### src/rtl/mult_arb.sv
// Round-robin front end sharing one sequential 4x4 multiplier between two requesters.
// Define MULT_ARB_TIMEOUT_EN to abort jobs the multiplier does not finish within TIMEOUT WAIT cycles.
module mult_arb #(
    parameter int TIMEOUT = 15
) (
    input  logic       clk,
    input  logic       reset,
    input  logic       req0,
    input  logic       req1,
    input  logic [3:0] da0,
    input  logic [3:0] db0,
    input  logic [3:0] da1,
    input  logic [3:0] db1,
    output logic       gnt0,
    output logic       gnt1,
    output logic       done0,
    output logic       done1,
    output logic [7:0] p_out,
    output logic       err,
    output logic       m_start,
    output logic [3:0] m_da,
    output logic [3:0] m_db,
    input  logic       m_done,
    input  logic [7:0] m_p
);

    typedef enum logic [1:0] {IDLE, ISSUE, WAIT, RESP} state_t;

    state_t     r_state;
    state_t     w_next;
    logic       r_ptr;
    logic       r_win;
    logic       w_win;
    logic       w_any;
    logic       w_to_hit;
    logic [3:0] r_da;
    logic [3:0] r_db;
    logic [7:0] r_p;

    // On a tie the pointer decides; otherwise whoever is asking wins.
    assign w_any = req0 | req1;
    assign w_win = (req0 && req1) ? r_ptr : req1;

    assign p_out = r_p;
    assign m_da  = r_da;
    assign m_db  = r_db;

    always_comb begin
        w_next  = r_state;
        gnt0    = 1'b0;
        gnt1    = 1'b0;
        done0   = 1'b0;
        done1   = 1'b0;
        m_start = 1'b0;
        case (r_state)
            IDLE: begin
                if (w_any) w_next = ISSUE;
            end
            ISSUE: begin
                m_start = 1'b1;
                gnt0    = ~r_win;
                gnt1    = r_win;
                w_next  = WAIT;
            end
            WAIT: begin
                if (m_done || w_to_hit) w_next = RESP;
            end
            RESP: begin
                done0  = ~r_win;
                done1  = r_win;
                w_next = IDLE;
            end
            default: w_next = IDLE;
        endcase
    end

    always_ff @(posedge clk) begin
        if (!reset) begin
            r_state <= IDLE;
            r_ptr   <= 1'b0;
            r_win   <= 1'b0;
            r_da    <= 4'h0;
            r_db    <= 4'h0;
            r_p     <= 8'h00;
        end else begin
            r_state <= w_next;
            // Operands are frozen here so later changes on da_x/db_x cannot reach the job.
            if (r_state == IDLE && w_any) begin
                r_win <= w_win;
                r_da  <= w_win ? da1 : da0;
                r_db  <= w_win ? db1 : db0;
            end
            if (r_state == WAIT && m_done) begin
                r_p <= m_p;
            end else if (w_to_hit) begin
                r_p <= 8'h00;
            end
            if (r_state == RESP) r_ptr <= ~r_win;
        end
    end

`ifdef MULT_ARB_TIMEOUT_EN
    localparam logic [3:0] CNT_LAST = 4'(TIMEOUT - 1);

    logic [3:0] r_cnt;
    logic       r_err;

    // Abort on the WAIT cycle whose increment would bring the count to TIMEOUT.
    assign w_to_hit = (r_state == WAIT) && !m_done && (r_cnt == CNT_LAST);
    assign err      = r_err;

    always_ff @(posedge clk) begin
        if (!reset) begin
            r_cnt <= 4'h0;
            r_err <= 1'b0;
        end else begin
            r_err <= w_to_hit;
            if (r_state == ISSUE) begin
                r_cnt <= 4'h0;
            end else if (r_state == WAIT && !m_done) begin
                r_cnt <= r_cnt + 4'd1;
            end
        end
    end
`else
    assign w_to_hit = 1'b0;
    assign err      = 1'b0;

    // TIMEOUT has no effect without the abort path.
    if (TIMEOUT < 1) begin : g_timeout_unused
    end
`endif

endmodule

### config.mk
export PLATFORM = ihp-sg13g2
export DESIGN_NAME = mult_arb
export DESIGN_NICKNAME = d
export VERILOG_FILES = /design/src/rtl/mult_arb.sv
export SDC_FILE = /design/constraint.sdc
export NUM_CORES = 1
export LEC_CHECK = 0
export BUFFER_PORTS_ARGS = -buffer_cell sg13g2_buf_2
export CAP_MARGIN = 30
export CORE_MARGIN = 20
export CORE_UTILIZATION = 44
export CTS_CLUSTER_SIZE = 8
export DETAILED_ROUTE_END_ITERATION = 10
export PLACE_DENSITY = 0.77
export SLEW_MARGIN = 20
export SYNTH_ARGS = -nofsm -noshare
export SYNTH_HDL_FRONTEND = slang
export SYNTH_SLANG_ARGS = --single-unit
export TNS_END_PERCENT = 100
### constraint.sdc
create_clock -name clk -period 1.5 [get_ports clk]
set_input_delay 0.075 -clock clk [delete_from_list [all_inputs] [get_ports clk]]
set_output_delay 0.075 -clock clk [all_outputs]
set_load 0.005 [all_outputs]
==> results.md, run 1 <==
- Minimum clock period: 1.15 ns
- Starting density of the core: 46.0%
- Routing usage on Metal4: 0.175%
- Hold Crit Depth: 3
- Vias in the first global route: 1,008
- Routed vias: 949
- Setup crit start kind: flip-flop
- Clock skew: 0.00846 ns
- R2R setup slack: 0.35 ns
- Peak supply drop: 2.63 mV
- Hold Slack: 0.0663 ns
- Final setup fails: 0
- Routed wire length per instance: 24.3 um
- Period utilization: 76.4%
- Lkg Pwr: 119 nW
- DPL Wire Length: 3.71 mm
- RSZ-0062 raised after global routing: no
- Residual DRC: 0
- Bufs and invs on worst path: 0
- Yosys warns: 1
- Critical-path cell list: nand3b_1 > mux2_1 > and2_1
- CTS tree: done
- Layout fillers: 247
- Area Overhead vs Synth: 29.3%
- Die area: 0.0114 sq mm
- Slowest cell on crit path: nand3b_1
- Critical path required time: 1.57 ns
- Max-fanout violation count: 0
- H-tree levels: 2
- Syn avg cell area: 17.8 sq um
- Largest net degree at the start of global routing: 9
- N_taps: 0
- GPL Wtd Cong: 0.539
- F_max: 873 MHz
- IO Count: 51
- Metal3 GRT Util: 7.28%
- Hold Violations, Final: 0
- Seq/Total Area, Yosys: 49.6%
- Max Cap Viol: 0
- Crit. End Element: flip-flop
- Clk sinks: 20
- Postcts setup bufs: 0
- I/O Buffers: 49
- CTS buffer count: 5
- Vias/cell: 5.16
- R2r endpoint: p_out[7]
- TNS Setup: 0 ns
- Total GRT Usage: 5.61%
- Global-route wire length before repair: 6.75 mm
- Post-cts sizing count: 0
- Status: finished, final reports clean
- Gr ovfl total: 0
- Hold wc startpoint: da0[3]
- Hold Buf Count CTS: 0
- PwrDens: 465 mW/mm^2
- Biggest cell delay along the critical path: 0.43 ns
- WHS Endpoint: m_da[3]
- Initial antenna violation count: 0
- Cells after Synth: 111
- Die Y: 107 um
- Core ar.: 0.00429 sq mm
- Worst Max-Slew Pin Slew: 0.457 ns
- Number of cell instances on the worst register-to-register path: 3
- R2r startpoint: r_state[1]
- Root buffer cell: buf_2
- # nets final: 215
- Insertion delay to the later sink of the worst-skew pair: 0.19 ns
- Clk slew on worst S/H paths: 0.06 ns
- Antenna Nets Post-Route: 0
- Unique cell type count in the Yosys netlist: 26
- GR peak layer: Metal2
- Core Rows: 17
- Finished Core Util: 59.5%
- N_diodes: 0
- Synthesized cell area: 0.00197 sq mm
- Slew headroom: 81.8%
- Hold Path Class: input pin to flip-flop
- Max Buffers Root-to-Sink: 2
- Slew Viols, Final: 0
- First-pass DRT Iterations: 4
- Worst EP arrival: 1.22 ns
- CP top delay family: simple AND/OR/NAND/NOR gates
- Crit path launch: r_state[1]
- GR Layer Usage Metal2: 16.2%
- Setup CP Type: flip-flop to flip-flop
- Register bit total from synthesis: 20
- Initial DRC Count: 75
- Largest fanout on the critical path: 8
- Overall power: 1.19 mW
- Final wirelength: 4.46 mm
- Die X: 107 um
- Fraction of layout cells with a size suffix above 1: 30.4%
==> per-stage QoR <==
step                instances  cell area (sq um)  setup slack, ns
floorplan                 130               2110            0.720
global placement          179               2510            0.460
detailed placement        179               2510            0.348
CTS                       184               2550            0.326
global route              184               2550            0.266
finish                    184               2550            0.354
==> metal layers <==
| metal | routed length, um | part of all wire, % | up-vias |
|---|---|---|---|
| Metal2 | 2710 | 61 | 397 |
| Metal3 | 1640 | 37 | 19 |
| Metal5 | 0 | 0 | - |
| Metal4 | 110 | 2.5 | 0 |
| Metal1 | - | - | 533 |
==> final cells by class <==
class	instances	area (sq um)	share of cell area [%]
flip-flops and latches	20	980	38.4
tie cells	21	152	5.97
inverters	12	70.8	2.77
repair buffers	56	495	19.4
clock buffers	5	45.4	1.78
multi-input cells	70	809	31.7
==> flip-flops by register name, summed over array words and instances (netlist names) <==
name	cells
m_db	4
m_da	4
r_ptr	1
p_out	8
r_win	1
r_state	2
==> worst max path at each step <==
stage,endpoint,slack (ns),cells after the start
floorplan,m_da[0],0.72,4
global placement,p_out[3],0.46,3
detailed placement,p_out[7],0.35,3
CTS,p_out[7],0.33,3
global route,p_out[7],0.27,3
finish,p_out[7],0.35,3
==> synthesized netlist by cell type <==
| cell type | instances | area share (%) |
|---|---|---|
| nor2b_1 | 3 | 1.4 |
| nor4_1 | 1 | 0.55 |
| a221oi_1 | 16 | 12 |
| or2_1 | 3 | 1.4 |
| buf_4 | 2 | 1.5 |
| nor3_1 | 1 | 0.46 |
| buf_1 | 2 | 0.74 |
| buf_8 | 2 | 2.4 |
| nor2_1 | 2 | 0.74 |
| tielo | 1 | 0.37 |
| a21oi_1 | 2 | 0.92 |
| nand2b_1 | 1 | 0.46 |
| dfrbpq_1 | 20 | 50 |
| xnor2_1 | 1 | 0.74 |
| or3_1 | 1 | 0.64 |
| tiehi | 1 | 0.37 |
| and2_1 | 17 | 7.8 |
| mux2_1 | 8 | 7.4 |
| and3_1 | 1 | 0.64 |
| nand2_1 | 2 | 0.74 |
| inv_4 | 1 | 0.55 |
| nor2b_2 | 1 | 0.64 |
| buf_2 | 1 | 0.46 |
| nand3b_1 | 1 | 0.64 |
| inv_1 | 11 | 3.0 |
| o21ai_1 | 9 | 4.1 |
==> layout by cell type, fill, tap and decap left out <==
cell	count
and2_1	17
o21ai_1	9
inv_4	1
nand2_1	2
a221oi_1	16
a21oi_1	2
or2_1	3
buf_1	7
nand3b_1	1
buf_2	54
nor3_1	1
or3_1	1
xnor2_1	1
tiehi	20
nor2_1	2
mux2_1	8
dfrbpq_1	20
nor2b_2	1
and3_1	1
nand2b_1	1
nor2b_1	3
inv_1	11
tielo	1
nor4_1	1
==> tightest hold or removal path, stage by stage <==
cell      delay, ns
buf_2          0.06
o21ai_1        0.04
a221oi_1       0.06
==> logic make-up (layout without fill, tap and decap cells) <==
family | Yosys count | count (layout) | synth area share, %
AO/OA/AOI/OAI | 27 | 27 | 16.8
buffers and inverters | 19 | 73 | 8.64
other | 2 | 21 | 0.735
multiplexers | 8 | 8 | 7.35
XOR/XNOR | 1 | 1 | 0.735
AND/OR/NAND/NOR | 34 | 34 | 16.1
flip-flops | 20 | 20 | 49.6
==> report_power, final <==
| group | total (mW) | internal (mW) | switching (mW) |
|---|---|---|---|
| sequential | 0.808 | 0.785 | 0.0235 |
| clock | 0.176 | 0.0663 | 0.110 |
| combinational | 0.204 | 0.105 | 0.0991 |
| total | 1.19 | 0.956 | 0.232 |
(Power assumes the default switching activity.)
==> inputs of run 2 (changes only) <==
--- a/config.mk
+++ b/config.mk
@@ -5,13 +5,14 @@
 export SDC_FILE = /design/constraint.sdc
 export NUM_CORES = 1
 export LEC_CHECK = 0
+export ABC_AREA = 1
 export BUFFER_PORTS_ARGS = -buffer_cell sg13g2_buf_2
 export CAP_MARGIN = 30
 export CORE_MARGIN = 20
 export CORE_UTILIZATION = 44
 export CTS_CLUSTER_SIZE = 8
 export DETAILED_ROUTE_END_ITERATION = 10
-export PLACE_DENSITY = 0.77
+export PLACE_DENSITY = 0.8
 export SLEW_MARGIN = 20
 export SYNTH_ARGS = -nofsm -noshare
 export SYNTH_HDL_FRONTEND = slang
==> constraint.sdc (replaced) <==
create_clock -name clk -period 1 [get_ports clk]
set_input_delay 0.05 -clock clk [delete_from_list [all_inputs] [get_ports clk]]
set_output_delay 0.05 -clock clk [all_outputs]
set_load 0.005 [all_outputs]
==> results.md, run 2 <==
- WL Metal2: 1.89 mm
- Fraction of layout cells with a size suffix above 1: 32.1%
- Lkg Pwr: 98.8 nW
- Worst Max-Slew Pin Slew: 0.189 ns
- Final wirelength: 4.07 mm
- Design Area, Final: 0.00259 sq mm
- Residual DRC: 0
- Routed length on Metal4: 29 um
- Global-route wire length before repair: 6.61 mm
- Cells after DPL: 210
- Period utilization: 87.4%
- Critical path required time: 1.06 ns
- Starting density of the core: 49.1%
- RSZ-0062 raised after global routing: no
- Gr ovfl total: 0
- PwrDens: 676 mW/mm^2
- Final setup fails: 0
- Core ar.: 0.00401 sq mm
- Setup crit start kind: flip-flop
- Slew Viols, Final: 0
- Hold Crit Depth: 3
- Number of cell instances on the worst register-to-register path: 4
- Antenna Nets Post-Route: 0
- Leading area contributor after synthesis: dfrbpq_1
- Die area: 0.0114 sq mm
- Clock skew: 0.00539 ns
- Die Y: 107 um
- Largest family of logic cells by synthesized area: simple AND/OR/NAND/NOR gates
- Register bit total from synthesis: 20
- Syn avg cell area: 14.3 sq um
- Vias in the first global route: 1,095
- Pre-CTS setup slack: 0.112 ns
- Core Rows: 16
- Placed cell area: 0.00254 sq mm
- Max Buffers Root-to-Sink: 2
- Post-synth top flop: dfrbpq_1
- N_taps: 0
- Minimum clock period: 0.874 ns
- F_max: 1140 MHz
- Die X: 107 um
- Root buffer cell: buf_2
- Routed vias: 1,018
- Clk slew on worst S/H paths: 0.06 ns
- Max-fanout violation count: 0
- Xor/xnor share of the synthesized area: 0%
- Cells after Synth: 138
- Simple-Gate Fraction of Synth Area: 25.6%
- DPL Wire Length: 3.44 mm
- Complex-gate fraction of the synthesized area: 12.7%
- Worst EP arrival: 0.93 ns
- Postcts setup bufs: 0
- # nets final: 246
- Total GRT Usage: 5.49%
- Ranking of synthesized cells by area: dfrbpq_1 (50%), nand2_1 (10%), a21oi_1 (7.8%)
- Yosys warns: 1
- PnR worst setup slack: 0.126 ns
- Hold Violations, Final: 0
- Insertion delay to the later sink of the worst-skew pair: 0.19 ns
- Top cells by count, synth: nand2_1 (27), inv_1 (23), dfrbpq_1 (20)
- Seq/Total Area, Yosys: 49.8%
- CTS tree: done
- Commonest cells after routing, fill and taps aside: buf_2 (56), nand2_1 (27), inv_1 (23)
- Peak supply drop: 4.48 mV
- Finished Core Util: 64.6%
- CTS buffer count: 5
- GPL Wtd Cong: 0.596
- Area share of the largest cell type after synthesis: 49.8%
- Synthesized cell area: 0.00197 sq mm
- Max Cap Viol: 0
- Commonest non-fill, non-tap cell in the layout: buf_2
- Routed wire length per instance: 18.9 um
- Setup CP Type: flip-flop to flip-flop
- Hold Path Class: input pin to flip-flop
- I/O Buffers: 49
- Post-route insts no fill: 215
- First-pass DRT Iterations: 4
- Slew headroom: 92.5%
- H-tree levels: 2
- N_diodes: 0
- Most common cell in the synthesized netlist: nand2_1
- Crit. End Element: flip-flop
- Largest net degree at the start of global routing: 9
- IO Count: 51
- Vias/cell: 4.73
- Max FFs per register: 8
- Clk sinks: 20
- Unique cell type count in the Yosys netlist: 20
- Largest fanout on the critical path: 8
- WL Metal3: 2.15 mm
- TNS Setup: 0 ns
- Area Overhead vs Synth: 31.6%
- Initial DRC Count: 77
- Initial antenna violation count: 0
- Fraction of synthesized area in multiplexers: 0%
- Status: finished, final reports clean
==> run 2: cell types whose count changed after synthesis, sizes merged, moves of 2 or more <==
cell | previous run | this run
a221oi | 16 | 0
mux2 | 8 | 0
buf | 7 | 5
and2 | 17 | 0
nor3 | 1 | 5
nand2 | 2 | 28
or2 | 3 | 0
nor2b | 4 | 16
a21oi | 2 | 18
nor2 | 2 | 9
inv | 12 | 25
==> run 2: kinds of logic (layout without fill, tap and decap cells) <==
group | count (synthesis) | count (layout)
AO/OA/AOI/OAI | 27 | 27
AND/OR/NAND/NOR | 59 | 59
buffers and inverters | 30 | 88
other | 2 | 21
flip-flops | 20 | 20
==> run 2: repair_timing <==
item,4_1_cts,5_1_grt
gates resized for setup,0,2
setup endpoints to repair,0,5
hold buffers,0,0
==> run 2: metrics by stage <==
step,power [mW],hold WS [ns]
finish,1.75,0.0706
global route,1.83,0.0490
CTS,1.76,0.0536
detailed placement,1.51,0.257
global placement,1.50,0.253
floorplan,1.38,0.177
==> run 2: per-layer routing <==
metal	vias up	part of all wire [%]	track usage [%]
Metal5	-	0	0
Metal4	0	0.71	0
Metal2	440	47	13.2
Metal1	570	-	-
Metal3	8	53	9.20
==> run 2: worst paths after layout <==
kind | startpoint | to | slack, ns
max reg2reg | r_state[1] | p_out[0] | 0.13
min reg2reg | p_out[6] | p_out[6] | 0.29
max | r_state[1] | p_out[0] | 0.13
min | m_done | r_state[0] | 0.07
==> run 2: where the power goes <==
group	switching (mW)	total (mW)	internal, mW
clock	0.160	0.260	0.0994
combinational	0.145	0.290	0.145
sequential	0.0295	1.20	1.17
total	0.335	1.75	1.42
==> run 2: critical path, stage by stage, from the launching register on <==
cell and delay, ns:
dfrbpq_1 0.26, nand3_1 0.13, buf_1 0.16, buf_1 0.11, a21oi_1 0.08
==> run 2: area by class of cell <==
| cell class | instances | area (sq um) |
|---|---|---|
| Tie cell | 21 | 152 |
| Clock buffer | 5 | 45.4 |
| Inverter | 25 | 143 |
| Fill cell | 234 | 1420 |
| Timing Repair Buffer | 58 | 513 |
| Sequential cell | 20 | 980 |
| Multi-Input combinational cell | 86 | 755 |
==> inputs of run 3 (changes only) <==
--- a/config.mk
+++ b/config.mk
@@ -5,14 +5,13 @@
 export SDC_FILE = /design/constraint.sdc
 export NUM_CORES = 1
 export LEC_CHECK = 0
-export ABC_AREA = 1
 export BUFFER_PORTS_ARGS = -buffer_cell sg13g2_buf_2
 export CAP_MARGIN = 30
-export CORE_MARGIN = 20
+export CORE_MARGIN = 35
 export CORE_UTILIZATION = 44
 export CTS_CLUSTER_SIZE = 8
 export DETAILED_ROUTE_END_ITERATION = 10
-export PLACE_DENSITY = 0.8
+export PLACE_DENSITY = 0.77
 export SLEW_MARGIN = 20
 export SYNTH_ARGS = -nofsm -noshare
 export SYNTH_HDL_FRONTEND = slang
==> constraint.sdc (replaced) <==
create_clock -name clk -period 0.9 [get_ports clk]
set_input_delay 0.045 -clock clk [delete_from_list [all_inputs] [get_ports clk]]
set_output_delay 0.045 -clock clk [all_outputs]
set_load 0.005 [all_outputs]
==> results.md, run 3 (synthesized netlist as in run 1, its figures left out) <==
- Status: finished, final reports clean
- Crit. End Element: flip-flop
- R2r endpoint: m_da[3]
- DPL Wire Length: 4.56 mm
- Worst EP arrival: 0.90 ns
- WL Metal3: 1.82 mm
- Antenna Nets Post-Route: 0
- Number of cell instances on the worst register-to-register path: 3
- Max Buffers Root-to-Sink: 2
- Clk sinks: 20
- Cell-internal power: 1.61 mW
- Cells after DPL: 183
- Core Rows: 16
- PwrDens: 768 mW/mm^2
- Largest net degree at the start of global routing: 9
- Max Cap Viol: 0
- Hold Path Class: input pin to flip-flop
- Area Overhead vs Synth: 32.6%
- Initial antenna violation count: 0
- Post-route insts no fill: 190
- Comb pwr share: 18.6%
- Starting density of the core: 48.9%
- WL Metal2: 3.39 mm
- Vias/cell: 5.02
- R2R setup slack: 0.05 ns
- Largest fanout on the critical path: 8
- Critical path required time: 0.95 ns
- R2r startpoint: r_state[1]
- Top routing layer in use: Metal4
- Biggest cell delay along the critical path: 0.21 ns
- GPL Wtd Cong: 0.504
- N_diodes: 0
- Net Switching: 397 uW
- WHS Endpoint: m_db[2]
- Routed vias: 954
- Max-fanout violation count: 0
- IO Count: 51
- Final wirelength: 5.23 mm
- Initial DRC Count: 81
- Slowest cell on crit path: dfrbpq_2
- Commonest non-fill, non-tap cell in the layout: buf_2
- Final setup fails: 0
- Die X: 137 um
- Hold Crit Depth: 3
- Total GRT Usage: 3.75%
- Minimum clock period: 0.849 ns
- CP top delay family: simple AND/OR/NAND/NOR gates
- Lkg Pwr: 95.3 nW
- Insertion delay to the later sink of the worst-skew pair: 0.19 ns
- Sequential power share: 66.7%
- Period utilization: 94.3%
- F_max: 1180 MHz
- Clock skew: 0.0101 ns
- H-tree levels: 2
- Gr ovfl total: 0
- Vias in the first global route: 1,011
- Critical-path cell list: or2_1 > or2_2 > a221oi_1
- Hold wc startpoint: db0[2]
- Layout fillers: 240
- Setup CP Type: flip-flop to flip-flop
- First-pass DRT Iterations: 4
- Setup crit start kind: flip-flop
- Die area: 0.0188 sq mm
- N_taps: 0
- Worst Max-Slew Pin Slew: 0.163 ns
- Hold Buf Count CTS: 0
- Commonest cells after routing, fill and taps aside: buf_2 (58), tiehi (20), dfrbpq_1 (18)
- TNS Setup: 0 ns
- Bufs and invs on worst path: 0
- CTS tree: done
- Die Y: 137 um
- Max FFs per register: 8
- I/O Buffers: 49
- Peak supply drop: 5.24 mV
- Root buffer cell: buf_2
- # nets final: 221
- Residual DRC: 0
- Clk slew on worst S/H paths: 0.07 ns
- Clock power share: 14.7%
- Fraction of layout cells with a size suffix above 1: 34.2%
- Global-route wire length before repair: 7.60 mm
- Slew headroom: 93.5%
- CTS buffer count: 5
- RSZ-0062 raised after global routing: yes
- Routed wire length per instance: 27.5 um
- Switching part of the total: 19.7%
- Hold Violations, Final: 0
- Routed length on Metal4: 15 um
- Slew Viols, Final: 0
- Core ar.: 0.00404 sq mm
## run 3: worst register-to-register path: cells and delay by family, from the launching register on
kind	cells	stage delay [ns]
AOI/OAI and AO/OA	1	0.16
and+or+nand+nor	2	0.33
DFF	1	0.21
## run 3: worst max path at each step
stage / slack [ns] / from / cells after the start / end
6_report: 0.05 / r_state[1] / 3 / m_da[3]
5_1_grt: -0.02 / r_state[0] / 4 / gnt0
4_1_cts: 0.01 / r_state[0] / 4 / gnt0
3_5_place_dp: 0.03 / r_state[1] / 3 / m_da[2]
3_3_place_gp: 0.06 / r_state[1] / 3 / m_da[2]
2_1_floorplan: 0.12 / r_state[1] / 4 / m_da[0]
## run 3: layer usage
| metal | vias up | track usage (%) |
|---|---|---|
| Metal5 | - | 0 |
| Metal4 | 0 | 0 |
| Metal3 | 7 | 4.95 |
| Metal2 | 404 | 10.7 |
| Metal1 | 543 | - |
## run 3: power groups by stage
stage               Clock, mW  Combinational [mW]  Sequential (mW)
CTS                     0.303               0.369             1.34
detailed placement          0               0.365             1.36
global route            0.335               0.415             1.35
global placement            0               0.354             1.36
finish                  0.297               0.374             1.34
floorplan                   0               0.208             1.36
## run 3: through the flow
step	hold slack [ns]	util [%]	worst slack [ns]	power [mW]	area (sq um)
floorplan	0.132	-	0.120	1.57	2110
global placement	0.232	62.9	0.0620	1.71	2540
detailed placement	0.234	62.9	0.0345	1.72	2540
CTS	0.0236	64.2	0.00971	2.01	2590
global route	0.0207	64.9	-0.0181	2.10	2620
finish	0.0309	64.9	0.0511	2.01	2620
## run 3: repair_timing
action | 4_1_cts | 5_1_grt
resized for setup | 2 | 5
hold endpoints to repair | 0 | 0
setup endpoints to repair | 2 | 10
pin swaps | 0 | 5
setup buffers | 0 | 2
## run 3: final cells by class
| class | instances | area, sq um | share of cell area [%] |
|---|---|---|---|
| Sequential cell | 20 | 983 | 37.6 |
| Multi-Input combinational cell | 70 | 820 | 31.3 |
| Timing Repair Buffer | 62 | 546 | 20.9 |
| Tie cell | 21 | 152 | 5.82 |
| Inverter | 12 | 70.8 | 2.70 |
| Clock buffer | 5 | 45.4 | 1.73 |
